Note: the PDK is modified. The flow below ran on ASAP7 with modified .lib files, in which the cells' delays, pin capacitances and power were randomly rescaled. The results are therefore not those of the original ASAP7. The other PDK files (.lef, .gds, wire RC) are unchanged.

==> config.mk <==
export PLATFORM = asap7
export DESIGN_NAME = decoder_rr_arbiter
export DESIGN_NICKNAME = d
export VERILOG_FILES = /design/src/rtl/decoder_rr_arbiter.sv
export SDC_FILE = /design/constraint.sdc
export NUM_CORES = 1
export LEC_CHECK = 0
export BC_NLDM_LIB_FILES = /design/modified/asap7sc7p5t_AO_RVT_FF_nldm_211120.lib /design/modified/asap7sc7p5t_INVBUF_RVT_FF_nldm_220122.lib /design/modified/asap7sc7p5t_OA_RVT_FF_nldm_211120.lib /design/modified/asap7sc7p5t_SIMPLE_RVT_FF_nldm_211120.lib /design/modified/asap7sc7p5t_SEQ_RVT_FF_nldm_220123.lib
export CORE_ASPECT_RATIO = 1.4
export CORE_MARGIN = 3
export CORE_UTILIZATION = 55
export CORNER = BC
export CTS_CLUSTER_SIZE = 40
export DETAILED_ROUTE_END_ITERATION = 8
export DONT_BUFFER_PORTS = 1
export HOLD_SLACK_MARGIN = 8.0
export PLACE_DENSITY = 0.73
export RECOVER_POWER = 25
export SLEW_MARGIN = 0
export SYNTH_ARGS = -nofsm -noshare
export SYNTH_HDL_FRONTEND = slang
export SYNTH_SLANG_ARGS = --single-unit
export TNS_END_PERCENT = 100
==> constraint.sdc <==
# times in ps, capacitances in fF
create_clock -name clk -period 459 [get_ports clk]
set_input_delay 22.95 -clock clk [delete_from_list [all_inputs] [get_ports clk]]
set_output_delay 22.95 -clock clk [all_outputs]
set_load 2 [all_outputs]
==> src/rtl/decoder_rr_arbiter.sv <==
// Round-robin arbiter for eight requesters sharing one 3-to-8 decoder select path.
// A grant is held while its request stays up, and is preempted after MAX_HOLD cycles if others wait.
module decoder_rr_arbiter #(
    parameter int MAX_HOLD = 4
) (
    input  logic       clk,
    input  logic       rst_n,
    input  logic       en,
    input  logic [7:0] req,
    output logic [7:0] gnt,
    output logic [2:0] gnt_idx,
    output logic       gnt_valid
);

    localparam logic [0:0] ST_IDLE  = 1'b0;
    localparam logic [0:0] ST_GRANT = 1'b1;
    localparam logic [3:0] HOLD_LAST = 4'(MAX_HOLD - 1);

    logic [0:0] state_q, state_d;
    logic [2:0] ptr_q, ptr_d;
    logic [3:0] hold_cnt_q, hold_cnt_d;
    logic [2:0] gnt_idx_q, gnt_idx_d;
    logic       gnt_valid_q, gnt_valid_d;
    logic [7:0] gnt_q, gnt_d;

    // Circular search for the first set bit at or after start; result is {found, index}.
    function automatic logic [3:0] scan(input logic [7:0] r, input logic [2:0] start);
        logic       found;
        logic [2:0] idx;
        logic [2:0] k;
        found = 1'b0;
        idx   = 3'd0;
        for (int unsigned i = 0; i < 8; i++) begin
            k = start + i[2:0];
            if (!found && r[k]) begin
                found = 1'b1;
                idx   = k;
            end
        end
        return {found, idx};
    endfunction

    logic [3:0] scan_ptr;
    logic [3:0] scan_next;
    logic       holder_req;
    logic       others_req;

    always_comb begin
        scan_ptr   = scan(req, ptr_q);
        scan_next  = scan(req, gnt_idx_q + 3'd1);
        holder_req = req[gnt_idx_q];
        others_req = (req & ~(8'd1 << gnt_idx_q)) != 8'd0;

        state_d     = state_q;
        ptr_d       = ptr_q;
        hold_cnt_d  = hold_cnt_q;
        gnt_idx_d   = gnt_idx_q;
        gnt_valid_d = gnt_valid_q;

        if (!en) begin
            state_d     = ST_IDLE;
            hold_cnt_d  = 4'd0;
            gnt_idx_d   = 3'd0;
            gnt_valid_d = 1'b0;
        end else if (state_q == ST_IDLE) begin
            hold_cnt_d  = 4'd0;
            gnt_idx_d   = scan_ptr[3] ? scan_ptr[2:0] : 3'd0;
            gnt_valid_d = scan_ptr[3];
            state_d     = scan_ptr[3] ? ST_GRANT : ST_IDLE;
        end else if (!holder_req || (hold_cnt_q == HOLD_LAST && others_req)) begin
            // Release and preemption share the rescan from c+1; preemption always finds another bit.
            ptr_d       = gnt_idx_q + 3'd1;
            hold_cnt_d  = 4'd0;
            gnt_idx_d   = scan_next[3] ? scan_next[2:0] : 3'd0;
            gnt_valid_d = scan_next[3];
            state_d     = scan_next[3] ? ST_GRANT : ST_IDLE;
        end else if (hold_cnt_q != HOLD_LAST) begin
            hold_cnt_d = hold_cnt_q + 4'd1;
        end

        gnt_d = gnt_valid_d ? (8'd1 << gnt_idx_d) : 8'd0;
    end

    always_ff @(posedge clk) begin
        if (!rst_n) begin
            state_q     <= ST_IDLE;
            ptr_q       <= 3'd0;
            hold_cnt_q  <= 4'd0;
            gnt_idx_q   <= 3'd0;
            gnt_valid_q <= 1'b0;
            gnt_q       <= 8'd0;
        end else begin
            state_q     <= state_d;
            ptr_q       <= ptr_d;
            hold_cnt_q  <= hold_cnt_d;
            gnt_idx_q   <= gnt_idx_d;
            gnt_valid_q <= gnt_valid_d;
            gnt_q       <= gnt_d;
        end
    end

    assign gnt       = gnt_q;
    assign gnt_idx   = gnt_idx_q;
    assign gnt_valid = gnt_valid_q;

endmodule

==> asap7_excerpts/config.mk <==
# Excerpt of asap7/config.mk
# A value set with ?= is a default, which the design's own settings replace.
export DONT_USE_CELLS          = *x1p*_ASAP7* *xp*_ASAP7*
export DONT_USE_CELLS          += SDF* ICG*
export MIN_ROUTING_LAYER       ?= M2
export MIN_CLK_ROUTING_LAYER   ?= M4
export MAX_ROUTING_LAYER       ?= M7
==> asap7_excerpts/tech.lef <==
# Excerpt of asap7/lef/asap7_tech_1x_201209.lef
LAYER M1
  TYPE ROUTING ;
  DIRECTION VERTICAL ;
  PITCH 0.036 ;
  WIDTH 0.018 ;
END M1
LAYER M2
  TYPE ROUTING ;
  DIRECTION HORIZONTAL ;
  WIDTH 0.018 ;
  PITCH 0.045 0.036 ;
END M2
LAYER M3
  TYPE ROUTING ;
  DIRECTION VERTICAL ;
  PITCH 0.036 ;
  WIDTH 0.018 ;
END M3
LAYER M4
  TYPE ROUTING ;
  DIRECTION HORIZONTAL ;
  PITCH 0.048 ;
  WIDTH 0.024 ;
END M4
LAYER M5
  TYPE ROUTING ;
  DIRECTION VERTICAL ;
  PITCH 0.048 ;
  WIDTH 0.024 ;
END M5
LAYER M6
  TYPE ROUTING ;
  DIRECTION HORIZONTAL ;
  PITCH 0.064 ;
  WIDTH 0.032 ;
END M6
LAYER M7
  TYPE ROUTING ;
  DIRECTION VERTICAL ;
  PITCH 0.064 ;
  WIDTH 0.032 ;
  TYPE ROUTING ;
  DIRECTION VERTICAL ;
END M7
# Excerpt of asap7/lef/asap7sc7p5t_28_R_1x_220121a.lef
SITE asap7sc7p5t
  CLASS CORE ;
  SIZE 0.054 BY 0.270 ;
END asap7sc7p5t
==> asap7_excerpts/setRC.tcl <==
# Excerpt of asap7/setRC.tcl
# Resistance in kohm and capacitance in fF, per um of wire. Final timing uses extracted values instead.
set_layer_rc -layer M2 -resistance 4.62311E-02 -capacitance 1.84542E-01
set_layer_rc -layer M3 -resistance 3.63251E-02 -capacitance 1.53955E-01
set_layer_rc -layer M4 -resistance 2.03083E-02 -capacitance 1.89434E-01
set_layer_rc -layer M5 -resistance 1.93005E-02 -capacitance 1.71593E-01
set_layer_rc -layer M6 -resistance 1.18619E-02 -capacitance 1.76146E-01
set_layer_rc -layer M7 -resistance 1.25311E-02 -capacitance 1.47030E-01
set_wire_rc -signal -resistance 3.23151E-02 -capacitance 1.73323E-01
set_wire_rc -clock -resistance 5.13971E-02 -capacitance 1.44549E-01
==> asap7_excerpts/modified/cells.lib <==
/* Modified .lib (not the original ASAP7 values) */
/* An excerpt, not the whole library; the values are the modified ones that the flow read. It holds,
   for a selection of cell families, the type with the most total area after synthesis (run 1). Some
   cells of the worst setup path after layout (run 1) are included. Delay tables are given for some
   arcs of that path, cut to the rows and columns near its slews and loads. Of an arc's conditions,
   only those that set its delay on the path are kept. Further tables are examples, with their first
   few index points only. All files have the units and conditions of the first. Other cells,
   attributes and tables are omitted. */
/* /design/modified/asap7sc7p5t_AO_RVT_FF_nldm_211120.lib (modified) */
library (asap7sc7p5t_AO_RVT_FF_nldm_211120) {
  delay_model : table_lookup;
  capacitive_load_unit (1,ff);
  leakage_power_unit : "1pW";
  time_unit : "1ps";
  voltage_unit : "1V";
  nom_voltage : 0.77;
  lu_table_template (delay_template_7x7_x1) {
    variable_1 : input_net_transition;
    variable_2 : total_output_net_capacitance;
  }
  cell (AO22x1_ASAP7_75t_R) {
    area : 0.13122;
    leakage_power () {
      value : 125.786;
    }
    pin (Y) {
      direction : output;
      function : "(A1 * A2) + (B1 * B2)";
    }
    pin (A1) {
      direction : input;
      capacitance : 0.431726;
      rise_capacitance : 0.431726;
      fall_capacitance : 0.431482;
    }
    pin (A2) {
      direction : input;
      capacitance : 0.469137;
      rise_capacitance : 0.463377;
      fall_capacitance : 0.469137;
    }
    pin (B1) {
      direction : input;
      capacitance : 0.457065;
      rise_capacitance : 0.457065;
      fall_capacitance : 0.451666;
    }
    pin (B2) {
      direction : input;
      capacitance : 0.484774;
      rise_capacitance : 0.484774;
      fall_capacitance : 0.484174;
    }
  }
  cell (AO32x1_ASAP7_75t_R) {
    area : 0.11664;
    pin (Y) {
      direction : output;
      function : "(A1 * A2 * A3) + (B1 * B2)";
      timing () {
        related_pin : "B1";
        timing_sense : positive_unate;
        timing_type : combinational;
        when : "(A1 * A2 * !A3 * B2)";
        cell_fall (delay_template_7x7_x1) {
          index_1 ("10, 20");
          index_2 ("2.88, 5.76");
          values ( \
            "33.9522, 42.6371", \
            "37.6702, 46.3469" \
          );
        }
      }
    }
    pin (A1) {
      direction : input;
      capacitance : 0.57817;
      rise_capacitance : 0.573074;
      fall_capacitance : 0.57817;
    }
    pin (A2) {
      direction : input;
      capacitance : 0.488526;
      rise_capacitance : 0.488526;
      fall_capacitance : 0.485044;
    }
    pin (A3) {
      direction : input;
      capacitance : 0.538146;
      rise_capacitance : 0.538146;
      fall_capacitance : 0.534385;
    }
    pin (B1) {
      direction : input;
      capacitance : 0.505345;
      rise_capacitance : 0.504565;
      fall_capacitance : 0.505345;
    }
    pin (B2) {
      direction : input;
      capacitance : 0.460813;
      rise_capacitance : 0.460813;
      fall_capacitance : 0.455473;
    }
  }
}
/* /design/modified/asap7sc7p5t_INVBUF_RVT_FF_nldm_220122.lib (modified) */
library (asap7sc7p5t_INVBUF_RVT_FF_nldm_211120) {
  lu_table_template (delay_template_7x7_x1) {
    variable_1 : input_net_transition;
    variable_2 : total_output_net_capacitance;
  }
  cell (BUFx2_ASAP7_75t_R) {
    area : 0.0729;
    leakage_power () {
      value : 171.348;
    }
    pin (Y) {
      direction : output;
      function : "A";
    }
    pin (A) {
      direction : input;
      capacitance : 0.767466;
      rise_capacitance : 0.767466;
      fall_capacitance : 0.767019;
    }
  }
  cell (BUFx3_ASAP7_75t_R) {
    area : 0.08748;
    pin (Y) {
      direction : output;
      function : "A";
      timing () {
        related_pin : "A";
        timing_sense : positive_unate;
        timing_type : combinational;
        cell_fall (delay_template_7x7_x1) {
          index_1 ("20, 40, 80");
          index_2 ("2.88, 5.76, 11.52");
          values ( \
            "27.3523, 31.3701, 38.4924", \
            "34.3264, 38.5223, 45.7848", \
            "44.1018, 48.5366, 55.9695" \
          );
        }
      }
    }
    pin (A) {
      direction : input;
      capacitance : 0.922372;
      rise_capacitance : 0.922177;
      fall_capacitance : 0.922372;
    }
  }
  cell (INVx1_ASAP7_75t_R) {
    area : 0.04374;
    leakage_power () {
      value : 30.0069;
    }
    pin (Y) {
      direction : output;
      function : "!A";
      timing () {
        related_pin : "A";
        timing_sense : negative_unate;
        timing_type : combinational;
        cell_rise (delay_template_7x7_x1) {
          index_1 ("5, 10, 20");
          index_2 ("0.72, 1.44, 2.88");
          values ( \
            "7.20728, 9.94776, 15.314", \
            "9.2583, 12.2814, 17.6235", \
            "12.1609, 16.1764, 22.504" \
          );
        }
      }
    }
    pin (A) {
      direction : input;
      capacitance : 0.731576;
      rise_capacitance : 0.731535;
      fall_capacitance : 0.731576;
    }
  }
}
/* /design/modified/asap7sc7p5t_OA_RVT_FF_nldm_211120.lib (modified) */
library (asap7sc7p5t_OA_RVT_FF_nldm_211120) {
  lu_table_template (delay_template_7x7_x1) {
    variable_1 : input_net_transition;
    variable_2 : total_output_net_capacitance;
  }
  power_lut_template (power_template_7x7_x1) {
    variable_1 : input_transition_time;
    variable_2 : total_output_net_capacitance;
  }
  cell (OA211x2_ASAP7_75t_R) {
    area : 0.11664;
    leakage_power () {
      value : 124.153;
    }
    pin (Y) {
      direction : output;
      function : "(A1 * B * C) + (A2 * B * C)";
      timing () {
        related_pin : "A1";
        timing_sense : positive_unate;
        timing_type : combinational;
        cell_rise (delay_template_7x7_x1) {
          index_1 ("5, 10");
          index_2 ("1.44, 2.88");
          values ( \
            "25.7475, 29.5839", \
            "27.6357, 31.3448" \
          );
        }
      }
      internal_power () {
        related_pin : "C";
        when : "(!A1 * A2 * B)";
        rise_power (power_template_7x7_x1) {
          index_1 ("5, 10");
          index_2 ("1.44, 2.88");
          values ( \
            "0.377319, 0.387183", \
            "0.37382, 0.38335" \
          );
        }
      }
    }
    pin (A1) {
      direction : input;
      capacitance : 0.584459;
      rise_capacitance : 0.57957;
      fall_capacitance : 0.584459;
    }
    pin (A2) {
      direction : input;
      capacitance : 0.616053;
      rise_capacitance : 0.615672;
      fall_capacitance : 0.616053;
    }
    pin (B) {
      direction : input;
      capacitance : 0.471978;
      rise_capacitance : 0.471978;
      fall_capacitance : 0.464714;
    }
    pin (C) {
      direction : input;
      capacitance : 0.483042;
      rise_capacitance : 0.483042;
      fall_capacitance : 0.474273;
    }
  }
}
/* /design/modified/asap7sc7p5t_SIMPLE_RVT_FF_nldm_211120.lib (modified) */
library (asap7sc7p5t_SIMPLE_RVT_FF_nldm_250407) {
  lu_table_template (delay_template_7x7) {
    variable_1 : input_net_transition;
    variable_2 : total_output_net_capacitance;
  }
  power_lut_template (power_template_7x7) {
    variable_1 : input_transition_time;
    variable_2 : total_output_net_capacitance;
  }
  cell (AND2x2_ASAP7_75t_R) {
    area : 0.08748;
    cell_leakage_power : 99.6146;
    leakage_power () {
      value : 99.6146;
    }
    pin (Y) {
      direction : output;
      function : "(A * B)";
    }
    pin (A) {
      direction : input;
      capacitance : 0.678632;
      rise_capacitance : 0.678632;
      fall_capacitance : 0.665083;
    }
    pin (B) {
      direction : input;
      capacitance : 0.692413;
      rise_capacitance : 0.691367;
      fall_capacitance : 0.692413;
    }
  }
  cell (AND4x1_ASAP7_75t_R) {
    area : 0.10206;
    pin (Y) {
      direction : output;
      function : "(A * B * C * D)";
      timing () {
        related_pin : "D";
        timing_sense : positive_unate;
        timing_type : combinational;
        cell_rise (delay_template_7x7) {
          index_1 ("10, 20, 40");
          index_2 ("0.72, 1.44, 2.88");
          values ( \
            "21.6948, 24.5216, 29.2608", \
            "22.7141, 25.5405, 30.2761", \
            "24.1215, 27.0178, 31.8315" \
          );
        }
      }
    }
    pin (A) {
      direction : input;
      capacitance : 0.789108;
      rise_capacitance : 0.787666;
      fall_capacitance : 0.789108;
    }
    pin (B) {
      direction : input;
      capacitance : 0.736631;
      rise_capacitance : 0.736631;
      fall_capacitance : 0.723979;
    }
    pin (C) {
      direction : input;
      capacitance : 0.734533;
      rise_capacitance : 0.734533;
      fall_capacitance : 0.720758;
    }
    pin (D) {
      direction : input;
      capacitance : 0.756067;
      rise_capacitance : 0.756067;
      fall_capacitance : 0.741418;
    }
  }
  cell (NAND2x1_ASAP7_75t_R) {
    area : 0.08748;
    cell_leakage_power : 92.0087;
    leakage_power () {
      value : 92.0087;
    }
    pin (Y) {
      direction : output;
      function : "(!A) + (!B)";
      timing () {
        related_pin : "A";
        timing_sense : negative_unate;
        timing_type : combinational;
        cell_rise (delay_template_7x7) {
          index_1 ("5, 10");
          index_2 ("0.72, 1.44");
          values ( \
            "9.69368, 12.1965", \
            "11.7425, 14.2603" \
          );
        }
      }
      internal_power () {
        related_pin : "B";
        rise_power (power_template_7x7) {
          index_1 ("5, 10");
          index_2 ("0.72, 1.44, 2.88");
          values ( \
            "0.279711, 0.305815, 0.329699", \
            "0.255113, 0.277761, 0.304103" \
          );
        }
      }
    }
    pin (A) {
      direction : input;
      capacitance : 1.04661;
      rise_capacitance : 1.04661;
      fall_capacitance : 1.01395;
    }
    pin (B) {
      direction : input;
      capacitance : 1.04813;
      rise_capacitance : 1.04657;
      fall_capacitance : 1.04813;
    }
  }
  cell (NOR2x1_ASAP7_75t_R) {
    area : 0.08748;
    cell_leakage_power : 54.5888;
    leakage_power () {
      value : 54.5888;
    }
    pin (Y) {
      direction : output;
      function : "(!A * !B)";
      timing () {
        related_pin : "A";
        timing_sense : negative_unate;
        timing_type : combinational;
        cell_rise (delay_template_7x7) {
          index_1 ("20, 40, 80");
          index_2 ("2.88, 5.76");
          values ( \
            "19.616, 28.6697", \
            "23.8467, 34.1547", \
            "29.6739, 42.2222" \
          );
        }
      }
    }
    pin (A) {
      direction : input;
      capacitance : 1.13302;
      rise_capacitance : 1.09486;
      fall_capacitance : 1.13302;
    }
    pin (B) {
      direction : input;
      capacitance : 1.14836;
      rise_capacitance : 1.14836;
      fall_capacitance : 1.14632;
    }
  }
  cell (OR3x1_ASAP7_75t_R) {
    area : 0.08748;
    cell_leakage_power : 100.473;
    leakage_power () {
      value : 100.473;
    }
    pin (Y) {
      direction : output;
      function : "(A) + (B) + (C)";
    }
    pin (A) {
      direction : input;
      capacitance : 0.640621;
      rise_capacitance : 0.640621;
      fall_capacitance : 0.639418;
    }
    pin (B) {
      direction : input;
      capacitance : 0.600923;
      rise_capacitance : 0.589431;
      fall_capacitance : 0.600923;
    }
    pin (C) {
      direction : input;
      capacitance : 0.633343;
      rise_capacitance : 0.6205;
      fall_capacitance : 0.633343;
    }
  }
  cell (OR4x1_ASAP7_75t_R) {
    area : 0.10206;
    pin (Y) {
      direction : output;
      function : "(A) + (B) + (C) + (D)";
      timing () {
        related_pin : "C";
        timing_sense : positive_unate;
        timing_type : combinational;
        cell_fall (delay_template_7x7) {
          index_1 ("5, 10, 20, 40");
          index_2 ("1.44, 2.88");
          values ( \
            "35.7036, 41.7252", \
            "36.8301, 42.8585", \
            "39.0872, 45.116", \
            "43.0341, 49.1384" \
          );
        }
      }
    }
    pin (A) {
      direction : input;
      capacitance : 0.643791;
      rise_capacitance : 0.643791;
      fall_capacitance : 0.642272;
    }
    pin (B) {
      direction : input;
      capacitance : 0.601372;
      rise_capacitance : 0.590101;
      fall_capacitance : 0.601372;
    }
    pin (C) {
      direction : input;
      capacitance : 0.600087;
      rise_capacitance : 0.587673;
      fall_capacitance : 0.600087;
    }
    pin (D) {
      direction : input;
      capacitance : 0.617834;
      rise_capacitance : 0.604337;
      fall_capacitance : 0.617834;
    }
  }
  cell (XNOR2x2_ASAP7_75t_R) {
    area : 0.16038;
    cell_leakage_power : 253.159;
    leakage_power () {
      value : 253.159;
    }
    pin (Y) {
      direction : output;
      function : "(A * B) + (!A * !B)";
      timing () {
        related_pin : "A";
        timing_sense : non_unate;
        timing_type : combinational;
        cell_rise (delay_template_7x7) {
          index_1 ("5, 10");
          index_2 ("1.44, 2.88, 5.76");
          values ( \
            "16.1735, 17.9421, 21.1173", \
            "17.0747, 18.8475, 22.0196" \
          );
        }
      }
    }
    pin (A) {
      direction : input;
      capacitance : 1.24458;
      rise_capacitance : 1.2372;
      fall_capacitance : 1.24458;
    }
    pin (B) {
      direction : input;
      capacitance : 1.16649;
      rise_capacitance : 1.16649;
      fall_capacitance : 1.05595;
    }
  }
}
/* /design/modified/asap7sc7p5t_SEQ_RVT_FF_nldm_220123.lib (modified) */
library (asap7sc7p5t_SEQ_RVT_FF_nldm_220123) {
  lu_table_template (delay_template_7x7) {
    variable_1 : input_net_transition;
    variable_2 : total_output_net_capacitance;
  }
  power_lut_template (passive_power_template_7x1) {
    variable_1 : input_transition_time;
  }
  cell (DFFHQNx1_ASAP7_75t_R) {
    area : 0.2916;
    leakage_power () {
      value : 200.428;
    }
    pin (QN) {
      direction : output;
      function : "IQN";
      timing () {
        related_pin : "CLK";
        timing_sense : non_unate;
        timing_type : rising_edge;
        cell_fall (delay_template_7x7) {
          index_1 ("40, 80, 160");
          index_2 ("5.76, 11.52");
          values ( \
            "56.243, 70.4345", \
            "61.2145, 75.3904", \
            "67.6684, 81.8626" \
          );
        }
      }
    }
    pin (CLK) {
      direction : input;
      capacitance : 0.600311;
      rise_capacitance : 0.595066;
      fall_capacitance : 0.600311;
      internal_power () {
        when : "(!D * !QN)";
        fall_power (passive_power_template_7x1) {
          index_1 ("5, 10, 20");
          values ( \
            "1.01461, 1.00642, 0.999135" \
          );
        }
      }
    }
    pin (D) {
      direction : input;
      capacitance : 0.714552;
      rise_capacitance : 0.714552;
      fall_capacitance : 0.712144;
    }
    ff (IQN,IQNN) {
      clocked_on : "CLK";
      next_state : "!D";
    }
  }
}
(results with the modified .lib)
# The excerpt's cells in the synthesized netlist (run 1)

Instances and area:

| library cell     | number | area (sq um) |
|---|---|---|
| DFFHQNx1         | 20     | 5.832 |
| OA211x2          | 37     | 4.316 |
| NAND2x1          | 23     | 2.012 |
| OR3x1            | 21     | 1.837 |
| AND2x2           | 19     | 1.662 |
| XNOR2x2          | 10     | 1.604 |
| AO22x1           | 11     | 1.443 |
| INVx1            | 26     | 1.137 |
| NOR2x1           | 13     | 1.137 |
| AND4x1           | 11     | 1.123 |
| OR4x1            | 6      | 0.612 |
| BUFx2            | 7      | 0.510 |
| BUFx3            | 5      | 0.437 |
| AO32x1           | 1      | 0.117 |
| other types (28) | 106    | 12.801 |
| total            | 316    | 36.581 |

# Worst setup path after layout (run 1), arc by arc

Extracted parasitics: loads include the wires, and delays are computed at the effective capacitance, not at the whole load.

Path kind: register -> register
Launch clock arrival: 56.5 ps

Arcs:

| library cell | timing arc | transitions  | wire delay to the input (ps) | input transition (ps) | output load (fF) | arc delay (ps) | arrival at the output (ps) |
|---|---|---|---|---|---|---|---|
| DFFHQNx1     | CLK -> QN  | rise -> fall | 0.0                          | 46.5                  | 10.22            | 67.4           | 123.9 |
| BUFx3        | A -> Y     | fall -> fall | 0.9                          | 60.4                  | 5.35             | 42.9           | 167.7 |
| AND2x2       | A -> Y     | fall -> fall | 0.3                          | 20.8                  | 0.74             | 18.5           | 186.6 |
| AO21x1       | B -> Y     | fall -> fall | 0.1                          | 5.6                   | 7.13             | 36.9           | 223.5 |
| AO22x1       | B2 -> Y    | fall -> fall | 1.0                          | 48.1                  | 2.24             | 38.8           | 263.3 |
| OR4x1        | C -> Y     | fall -> fall | 0.1                          | 19.8                  | 2.15             | 41.8           | 305.3 |
| OR4x1        | D -> Y     | fall -> fall | 0.4                          | 23.1                  | 2.52             | 44.1           | 349.8 |
| AO21x1       | A1 -> Y    | fall -> fall | 0.3                          | 25.8                  | 0.93             | 24.6           | 374.6 |
| AO32x1       | B1 -> Y    | fall -> fall | 0.1                          | 10.3                  | 3.38             | 35.4           | 410.2 |
| NOR2x1       | A -> Y     | fall -> rise | 0.3                          | 26.5                  | 3.11             | 21.7           | 432.1 |
| AND4x1       | D -> Y     | rise -> rise | 0.2                          | 31.3                  | 0.85             | 24.0           | 456.3 |
| BUFx2        | A -> Y     | rise -> rise | 0.1                          | 11.4                  | 0.76             | 20.2           | 476.6 |

Arrival: 476.7 ps
Required time: 510.4 ps
Slack: 33.7 ps

(results with the modified .lib)
==> run summary, run 1 <==
Fill cells: 380
Min-Delay Path Depth: 3
Slew @ Worst Pin: 155 ps
DRC: 0
Number of nets with antenna violations after routing: 0
Peak Freq: 2350 MHz
Initial DRC Count: 135
Die Y: 15.6 um
Comb pwr share: 59.9%
Vias: 2957
Power Density: 9310 mW/mm^2
VDD IR max: 2.12 mV
Post-synth top area cell: DFFHQNx1
Crit-path max FO: 7
Synth cell count leaders: 37 x OA211x2, 26 x INVx1, 23 x NAND2x1, 21 x OR3x1, 20 x DFFHQNx1
Critical Path Start Type: flip-flop
Sw Pwr: 0.000134 W
First-pass GRT wire length: 1250 um
Reg2Reg Depth: 11
Post-layout util: 61.4%
Fin. max-slew vios: 0
Place WS: 49.8 ps
Clock root buffer: BUFx2
Multi-input gate area: 27.8 um^2
TNS Setup: 0 ps
Fin. Hold Viols: 0
Int Pwr: 0.000226 W
Reg-to-Reg End: gnt[2]
Leakage: 34.5 nW
Worst slew margin: 51.6%
Number of synthesized register bits: 20
DIE WIDTH: 12.9 um
Final Cycle Share: 92.7%
Max Root-Sink Buffers: 2
DRT Pass-1 Iters: 4
Reg-to-reg startpoint: gnt_idx[0]
Final net count: 332
Clock latency on the worst-skew pair: 57 ps
Hold Crit Endpoint: gnt_idx[1]
Synth top area share: 15.9%
Ys flop type: DFFHQNx1
Cell area after synthesis: 36.6 um^2
Sequential Power Share: 29.2%
Synth warnings: 1
Reg2Reg Setup Slack: 34 ps
Kind of end point of the critical path: flip-flop
Layout area overhead: 5.66%
Outcome: complete, no violations
Clock Power Share: 10.9%
Fin crit period: 425 ps
Largest net degree at the start of global routing: 30
Count of different cell masters after synthesis: 42
Avg Cell Area, Syn: 0.116 um^2
Htree depth: 1
Core box area: 63.0 um^2
Skew final: 4.86 ps
Async set-reset flop share out of synthesis: 0%
TritonCTS clock tree: built
GPL Wtd Cong: 0.547
Synth area leaders: DFFHQNx1 16%, OA211x2 12%, NAND2x1 5.5%, OR3x1 5.0%, AND2x2 4.5%
HP Start: en
Hpwl dp: 661 um
Syn Inst Count: 316
GRT Residual Overflow: 0
Post-Layout Cell Count: 388
# setup viols final: 0
Post-route setup slack: 33.7 ps
Worst hold path class: input pin to flip-flop
Reg area: 5.83 um^2
CP Class: flip-flop to flip-flop
Initial Util: 58.1%
Number of buffers created by CTS: 3
I/O Buffers: 0
Io pins: 23
Sequential cell area fraction in the yosys report: 15.9%
Switching share of power: 37.2%
GRT Overall Usage: 4.54%
Drt total wl: 796 um
Post-CTS Setup Repair Bufs: 0
Clock transition at the registers of the reported paths: 47 ps
Post-Syn Nets: 327
Placed Instances: 377
Number of diodes: 0
Most common cell in the synthesized netlist: OA211x2
Max-Cap Viols: 0
Data arrival, critical path: 477 ps
Vias in the first global route: 2596
WL per Instance: 2.05 um
RSZ-0062 raised after global routing: no
Row count: 34
Share of post-route cells with drive strength above 1: 38.1%
Die area: 202 um^2
TritonCTS Sinks: 20
Via density: 7.62
Worst path required time: 510 ps
==> layout make-up <==
cell class / instances / area share, %
flip-flops and latches: 20 / 15.1
clock buffers: 3 / 0.566
repair buffers: 15 / 3.28
multi-input cells: 251 / 72.0
inverters: 30 / 3.73
clock inverters: 1 / 0.189
well taps: 68 / 5.13
==> per-stage QoR <==
stage                     area, um^2  power, W  hold WS [ps]
final                           38.7  0.000360          19.3
after global routing            38.7  0.000369          19.4
after CTS                       38.7  0.000358          17.9
after detailed placement        37.8  0.000320          25.1
after global placement          37.8  0.000319          25.2
after floorplan                 36.6  0.000308          23.4
==> cell usage in the layout, fill, tap and decap left out, drive strengths merged, types with 3 or more instances in the layout <==
cell type	instances
NAND2	25
OAI21	10
OR4	6
AO211	3
NOR2	13
BUF	18
DFFHQN	20
AND5	3
OA211	37
AO221	3
INV	31
XOR2	4
AND3	16
OA21	12
XNOR2	10
AOI21	6
AOI22	9
AO22	11
AND2	20
OR2	7
AO21	11
AND4	11
OR3	22
==> layer usage <==
| layer | vias up | routed length, um | GRT usage, % |
|---|---|---|---|
| M1 | 1183 | - | - |
| M2 | 1614 | 292 | 9.58 |
| M3 | 154 | 408 | 9.90 |
| M4 | 6 | 92 | 1.88 |
| M5 | 0 | 3 | 0.355 |
| M6 | 0 | 0 | 0 |
| M7 | - | 0 | 0 |
==> flip-flops by register name, summed over array words and instances, names as in the netlist <==
signal,count
hold_cnt_q,4
gnt_idx,3
gnt_valid,1
ptr_q,3
state_q,1
gnt,8
==> worst max-delay path, stage by stage, from the launching register on <==
cell and delay, ps:
DFFHQNx1 67, BUFx3 43, AND2x2 19, AO21x1 37, AO22x1 39, OR4x1 42, OR4x1 44, AO21x1 25
AO32x1 35, NOR2x1 22, AND4x1 24, BUFx2 20
==> power by group through the flow <==
stage | registers (W) | logic (W) | clock network [W]
final | 0.000105 | 0.000216 | 0.0000392
after CTS | 0.000105 | 0.000214 | 0.0000392
after detailed placement | 0.000108 | 0.000212 | 0
after global routing | 0.000106 | 0.000222 | 0.0000409
after floorplan | 0.000104 | 0.000205 | 0
after global placement | 0.000108 | 0.000211 | 0
==> worst max-delay path by stage <==
stage / start / end / slack [ps] / depth (start not counted)
3_5_place_dp: gnt_idx[0] / gnt[0] / 50 / 10
4_1_cts: gnt_idx[0] / gnt[2] / 37 / 11
5_1_grt: gnt_idx[0] / gnt[6] / 23 / 11
6_report: gnt_idx[0] / gnt[2] / 34 / 11
3_3_place_gp: gnt_idx[0] / gnt[0] / 51 / 10
2_1_floorplan: gnt_idx[0] / gnt[0] / 89 / 11
==> logic make-up (layout without fill, tap and decap cells) <==
family	after synthesis	count (layout)	share of synthesized area (%)
AOI/OAI and AO/OA	109	109	36.8
xor gates and xnor gates	14	14	6.14
buffers and inverters	45	49	7.97
DFF	20	20	15.9
and+or+nand+nor	128	128	33.2
==> repair_timing <==
action | in CTS | in global routing
hold endpoints to repair | 20 | 0
gates resized for setup | 0 | 0
hold buffers | 7 | 0
Power figures use the tool's default switching activity.
==> inputs of run 2 (changes only) <==
--- a/config.mk
+++ b/config.mk
@@ -16,6 +16,7 @@
 export HOLD_SLACK_MARGIN = 8.0
 export PLACE_DENSITY = 0.73
 export RECOVER_POWER = 25
+export SETUP_SLACK_MARGIN = 40.0
 export SLEW_MARGIN = 0
 export SYNTH_ARGS = -nofsm -noshare
 export SYNTH_HDL_FRONTEND = slang
(results with the modified .lib)
==> run 2 against run 1 <==
  * Worst setup slack gained 17 ps
  * Count of clock-buffer cells in the layout unchanged
  * Largest cell class unchanged
  * Cell count decreased by 0.52%
  * Register-to-register slack better by 17 ps
==> run summary, run 2 (same netlist as run 1, synthesis figures left out) <==
Multi-input gate area: 27.8 um^2 (unchanged)
Share of post-route cells with drive strength above 1: 38.1% (about the same)
Switching share of power: 37.1% (was 37.2%)
Worst path required time: 505 ps (was 510 ps)
GR peak layer: M3 (unchanged)
TNS Setup: 0 ps (unchanged)
Fin crit period: 409 ps (was 425 ps)
Via density: 7.63 (was 7.62)
Int Pwr: 0.000226 W (about the same)
TritonCTS Sinks: 20 (unchanged)
Worst hold path class: input pin to flip-flop (unchanged)
TritonCTS clock tree: built (unchanged)
Largest net degree at the start of global routing: 30 (unchanged)
Htree depth: 1 (unchanged)
Grt M4 use: 1.88% (unchanged)
Number of nets with antenna violations after routing: 0 (unchanged)
Row count: 34 (unchanged)
Reg2Reg Setup Slack: 50 ps (was 34 ps)
Drt total wl: 795 um (was 796 um)
Sw Pwr: 0.000133 W (was 0.000134 W)
Critical Path Start Type: flip-flop (unchanged)
Fin. Hold Viols: 0 (unchanged)
Routed M3 length: 411 um (was 408 um)
Kind of end point of the critical path: flip-flop (unchanged)
VDD IR max: 2.11 mV (was 2.12 mV)
Final Cycle Share: 89.0% (was 92.7%)
DRC: 0 (unchanged)
Vias in the first global route: 2595 (was 2596)
Crit path cell chain: INVx2 > OA211x2 > OR3x2 > AO22x1 > OA211x2 > OR4x1 > AO32x1 > NOR2x1 > OA211x2 (was BUFx3 > AND2x2 > AO21x1 > AO22x1 > OR4x1 > OR4x1 > AO21x1 > AO32x1 > NOR2x1 > AND4x1 > BUFx2)
I/O Buffers: 0 (unchanged)
CP max-delay cell: DFFHQNx1 (unchanged)
Slowest stage delay, CP: 71 ps (was 67 ps)
Commonest non-fill, non-tap cells in the layout: 37 x OA211x2, 26 x INVx1, 23 x NAND2x1 (unchanged)
Initial DRC Count: 113 (was 135)
RSZ-0062 raised after global routing: no (unchanged)
Clock latency on the worst-skew pair: 56 ps (was 57 ps)
Crit-path max FO: 13 (was 7)
Die Y: 15.6 um (unchanged)
Total power: 0.000359 W (was 0.000360 W)
Vias: 2947 (was 2957)
Clock root buffer: BUFx2 (unchanged)
Final net count: 330 (was 332)
Wire length on M4: 91 um (was 92 um)
DRT M2 WL: 290 um (was 292 um)
GRT Residual Overflow: 0 (unchanged)
GRT Overall Usage: 4.54% (about the same)
GPL Wtd Cong: 0.547 (unchanged)
Initial Util: 58.1% (unchanged)
Comb pwr share: 59.9% (about the same)
Grt M3 use: 9.92% (was 9.90%)
DRT Pass-1 Iters: 4 (unchanged)
Fill cells: 379 (was 380)
Hpwl dp: 661 um (unchanged)
GRT M2 Usage: 9.54% (was 9.58%)
Fin. max-slew vios: 0 (unchanged)
CP Class: flip-flop to flip-flop (unchanged)
Slew @ Worst Pin: 154 ps (was 155 ps)
Io pins: 23 (unchanged)
Crit path top cell by count: OA211x2
# setup viols final: 0 (unchanged)
Clock transition at the registers of the reported paths: 45 ps (was 47 ps)
Max-Cap Viols: 0 (unchanged)
Leakage: 34.3 nW (was 34.5 nW)
Clock Power Share: 10.9% (about the same)
Outcome: complete, no violations (unchanged)
Number of buffers created by CTS: 3 (unchanged)
Data arrival, critical path: 455 ps (was 477 ps)
Skew final: 4.15 ps (was 4.86 ps)
WL per Instance: 2.06 um (was 2.05 um)
Die area: 202 um^2 (unchanged)
Commonest non-fill, non-tap cell in the layout: OA211x2 (unchanged)
Post-layout util: 61.2% (was 61.4%)
Worst slew margin: 51.9% (was 51.6%)
Core box area: 63.0 um^2 (unchanged)
Number of diodes: 0 (unchanged)
Max FFs per register: 8 (unchanged)
Max Root-Sink Buffers: 2 (unchanged)
Layout area overhead: 5.30% (was 5.66%)
Peak Freq: 2450 MHz (was 2350 MHz)
Power Density: 9330 mW/mm^2 (was 9310 mW/mm^2)
Reg area: 5.85 um^2 (was 5.83 um^2)
Sequential Power Share: 29.3% (was 29.2%)
DIE WIDTH: 12.9 um (unchanged)
First-pass GRT wire length: 1250 um (unchanged)
[run 2: path summary, 6_finish.rpt]
check | depth (start not counted) | end | startpoint
min reg2reg | 1 | hold_cnt_q[0] | hold_cnt_q[0]
max reg2reg | 9 | gnt[0] | gnt_idx[1]
min | 3 | gnt[6] | en
max | 9 | gnt[0] | gnt_idx[1]
[run 2: repair_timing]
item	4_1_cts	5_1_grt
endpoints found under the setup margin	0	7
hold buffers	5	0
setup buffers	0	0
hold endpoints to repair	20	0
gates resized for setup	0	1
[run 2: critical path: cells and delay by family (launching register included)]
kind	cells	cell delay, ps
AOI/OAI and AO/OA	5	191
buffers and inverters	1	35
DFF	1	71
and+or+nand+nor	3	99
[run 2: power groups by stage]
stage | logic [W] | registers, W | clock network [W]
finish | 0.000215 | 0.000105 | 0.0000390
global route | 0.000222 | 0.000106 | 0.0000410
CTS | 0.000214 | 0.000105 | 0.0000392
detailed placement | 0.000212 | 0.000108 | 0
global placement | 0.000211 | 0.000108 | 0
floorplan | 0.000205 | 0.000104 | 0
[run 2: metal layers]
metal | vias to the layer above | part of all wire [%]
M1 | 1179 | -
M2 | 1613 | 36
M3 | 151 | 52
M4 | 4 | 11
M5 | 0 | 0.25
M6 | 0 | 0
M7 | - | 0
[run 2: metrics by stage]
step	area [um^2]	std cells	setup slack, ps	hold slack (ps)
2_1_floorplan	36.6	316	89.2	23.4
3_3_place_gp	37.8	377	50.6	25.2
3_5_place_dp	37.8	377	49.8	25.1
4_1_cts	38.5	386	48.6	14.2
5_1_grt	38.5	386	41.8	14.4
6_report	38.5	386	50.3	15.2
[run 2: area by class of cell]
class / count / area share, %
tap: 68 / 5.15
clock inverter: 1 / 0.189
multi-input combinational: 251 / 72.3
clock buffer: 3 / 0.568
timing repair buffer: 13 / 2.91
sequential: 20 / 15.2
inverter: 30 / 3.75
==> inputs of run 3 (changes only) <==
==> constraint.sdc (replaced) <==
# times in ps, capacitances in fF
create_clock -name clk -period 389 [get_ports clk]
set_input_delay 19.45 -clock clk [delete_from_list [all_inputs] [get_ports clk]]
set_output_delay 19.45 -clock clk [all_outputs]
set_load 0.5 [all_outputs]
(results with the modified .lib)
==> run 3 against run 2 <==
  * Fmax is 11% higher
  * Worst hold slack worse by 3.4 ps
  * Die area stayed put
  * Clock power is 21% higher
  * Critical path type unchanged
  * Critical endpoint is now gnt[4]
  * Highest routed layer unchanged
==> run summary, run 3 (same netlist as run 1, synthesis figures left out) <==
Placed Instances: 384 (was 377)
Hpwl dp: 663 um (was 661 um)
Slowest stage delay, CP: 55 ps (was 71 ps)
RSZ-0062 raised after global routing: yes (was no)
Commonest non-fill, non-tap cell in the layout: OA211x2 (unchanged)
DIE WIDTH: 12.9 um (unchanged)
Worst path required time: 436 ps (was 505 ps)
Die Y: 15.6 um (unchanged)
Row count: 34 (unchanged)
Via density: 7.66 (was 7.63)
Largest net degree at the start of global routing: 17 (was 30)
First-pass GRT wire length: 1300 um (was 1250 um)
Max-Cap Viols: 0 (unchanged)
Slew @ Worst Pin: 67.3 ps (was 154 ps)
GRT Residual Overflow: 0 (unchanged)
Final net count: 345 (was 330)
Int Pwr: 0.000288 W (was 0.000226 W)
Clock transition at the registers of the reported paths: 46 ps (was 45 ps)
Crit path cell chain: BUFx6f > NAND2x1 > OA211x2 > OR3x2 > AND4x1 > AND5x2 > OR2x6 > OR5x1 > AOI22x1 > OA211x2 (was INVx2 > OA211x2 > OR3x2 > AO22x1 > OA211x2 > OR4x1 > AO32x1 > NOR2x1 > OA211x2)
Initial Util: 58.1% (unchanged)
Clock latency on the worst-skew pair: 58 ps (was 56 ps)
Comb pwr share: 62.9% (was 59.9%)
Share of post-route cells with drive strength above 1: 45.6% (was 38.1%)
GPL Wtd Cong: 0.555 (was 0.547)
TNS Setup: 0 ps (unchanged)
Vias in the first global route: 2740 (was 2595)
GRT Overall Usage: 4.81% (was 4.54%)
Worst slew margin: 79.0% (was 51.9%)
Die area: 202 um^2 (unchanged)
Commonest non-fill, non-tap cells in the layout: 37 x OA211x2, 26 x INVx1, 22 x NAND2x1 (was 37 x OA211x2, 26 x INVx1, 23 x NAND2x1)
WL per Instance: 2.05 um (was 2.06 um)
Fin. max-slew vios: 0 (unchanged)
Outcome: complete, no violations (unchanged)
CP Class: flip-flop to flip-flop (unchanged)
Post-layout util: 64.7% (was 61.2%)
Peak Freq: 2720 MHz (was 2450 MHz)
I/O Buffers: 0 (unchanged)
Htree depth: 1 (unchanged)
Number of buffers created by CTS: 3 (unchanged)
Max FFs per register: 8 (unchanged)
Total power: 0.000451 W (was 0.000359 W)
Fin crit period: 368 ps (was 409 ps)
Clock Power Share: 10.4% (was 10.9%)
Switching share of power: 36.2% (was 37.1%)
Data arrival, critical path: 415 ps (was 455 ps)
Drt total wl: 823 um (was 795 um)
Initial DRC Count: 134 (was 113)
Layout area overhead: 11.3% (was 5.30%)
TritonCTS Sinks: 20 (unchanged)
Clock root buffer: BUFx2 (unchanged)
TritonCTS clock tree: built (unchanged)
Skew final: 4.74 ps (was 4.15 ps)
Kind of end point of the critical path: flip-flop (unchanged)
Number of nets with antenna violations after routing: 0 (unchanged)
DRC: 0 (unchanged)
Vias: 3073 (was 2947)
Power Density: 11100 mW/mm^2 (was 9330 mW/mm^2)
Worst hold path class: input pin to flip-flop (unchanged)
Place WS: 11.0 ps (was 49.8 ps)
CP max-delay cell: DFFHQNx2 (was DFFHQNx1)
VDD IR max: 2.06 mV (was 2.11 mV)
Io pins: 23 (unchanged)
Sw Pwr: 0.000163 W (was 0.000133 W)
Crit path top cell by count: OA211x2 (unchanged)
Max Root-Sink Buffers: 2 (unchanged)
Fin. Hold Viols: 0 (unchanged)
Leakage: 39.6 nW (was 34.3 nW)
Crit-path max FO: 6 (was 13)
Fill cells: 366 (was 379)
Post-route setup slack: 21.3 ps (was 50.3 ps)
# setup viols final: 0 (unchanged)
Sequential Power Share: 26.7% (was 29.3%)
DRT Pass-1 Iters: 4 (unchanged)
Number of diodes: 0 (unchanged)
Critical Path Start Type: flip-flop (unchanged)
Final Cycle Share: 94.5% (was 89.0%)
CP startpoint: gnt_idx[0] (was gnt_idx[1])
Reg-to-reg startpoint: gnt_idx[0] (was gnt_idx[1])
HP Start: en (unchanged)
Core box area: 63.0 um^2 (unchanged)
Post-Layout Cell Count: 401 (was 386)
-- run 3: cell type report --
class                      instances  area (um^2)  area share [%]
tap                               68         1.98            4.87
clock inverter                     1       0.0729           0.179
timing repair buffer              28         2.68            6.59
sequential                        20         5.86            14.4
inverter                          30         1.44            3.55
multi-input combinational        251         28.4            69.9
clock buffer                       3        0.219           0.537
-- run 3: power groups by stage --
stage / sequential (W) / combinational, W / clock, W
finish: 0.000121 / 0.000284 / 0.0000470
global route: 0.000121 / 0.000293 / 0.0000493
CTS: 0.000121 / 0.000282 / 0.0000463
detailed placement: 0.000124 / 0.000258 / 0
global placement: 0.000124 / 0.000258 / 0
floorplan: 0.000122 / 0.000242 / 0
-- run 3: stage by stage --
stage                     cell area, um^2  hold WS, ps
after floorplan                      36.7         19.9
after global placement               38.7         21.2
after detailed placement             38.7         21.3
after CTS                            40.7         9.52
after global routing                 40.7         8.77
final                                40.7         11.9
-- run 3: worst paths after layout --
path,depth (start not counted),slack (ps),end
worst max-delay path,10,21,gnt[4]
worst min-delay path,3,12,gnt[6]
worst max register to register,10,21,gnt[4]
worst min register to register,1,59,hold_cnt_q[0]
-- run 3: critical path, delay by kind of cell (launching register included) --
family	cells	cell delay [ps]
AOI/OAI and AO/OA	3	99
buffers and inverters	1	30
and+or+nand+nor	6	169
DFF	1	55
-- run 3: layer usage --
metal | GRT usage [%] | share of wire (%) | wire length (um)
M3 | 10.6 | 52 | 431
M5 | 1.00 | 2.1 | 17
M6 | 0 | 0 | 0
M7 | 0 | 0 | 0
M4 | 1.86 | 11 | 92
M2 | 9.58 | 34 | 282
-- run 3: timing repair --
| item | 4_1_cts | 5_1_grt |
|---|---|---|
| gates resized for setup | 21 | 1 |
| pin swaps | 17 | 19 |
| hold endpoints to repair | 20 | 0 |
| cloned | 2 | 0 |
| hold buffers | 4 | 0 |
| endpoints found under the setup margin | 10 | 10 |
| setup buffers | 7 | 0 |
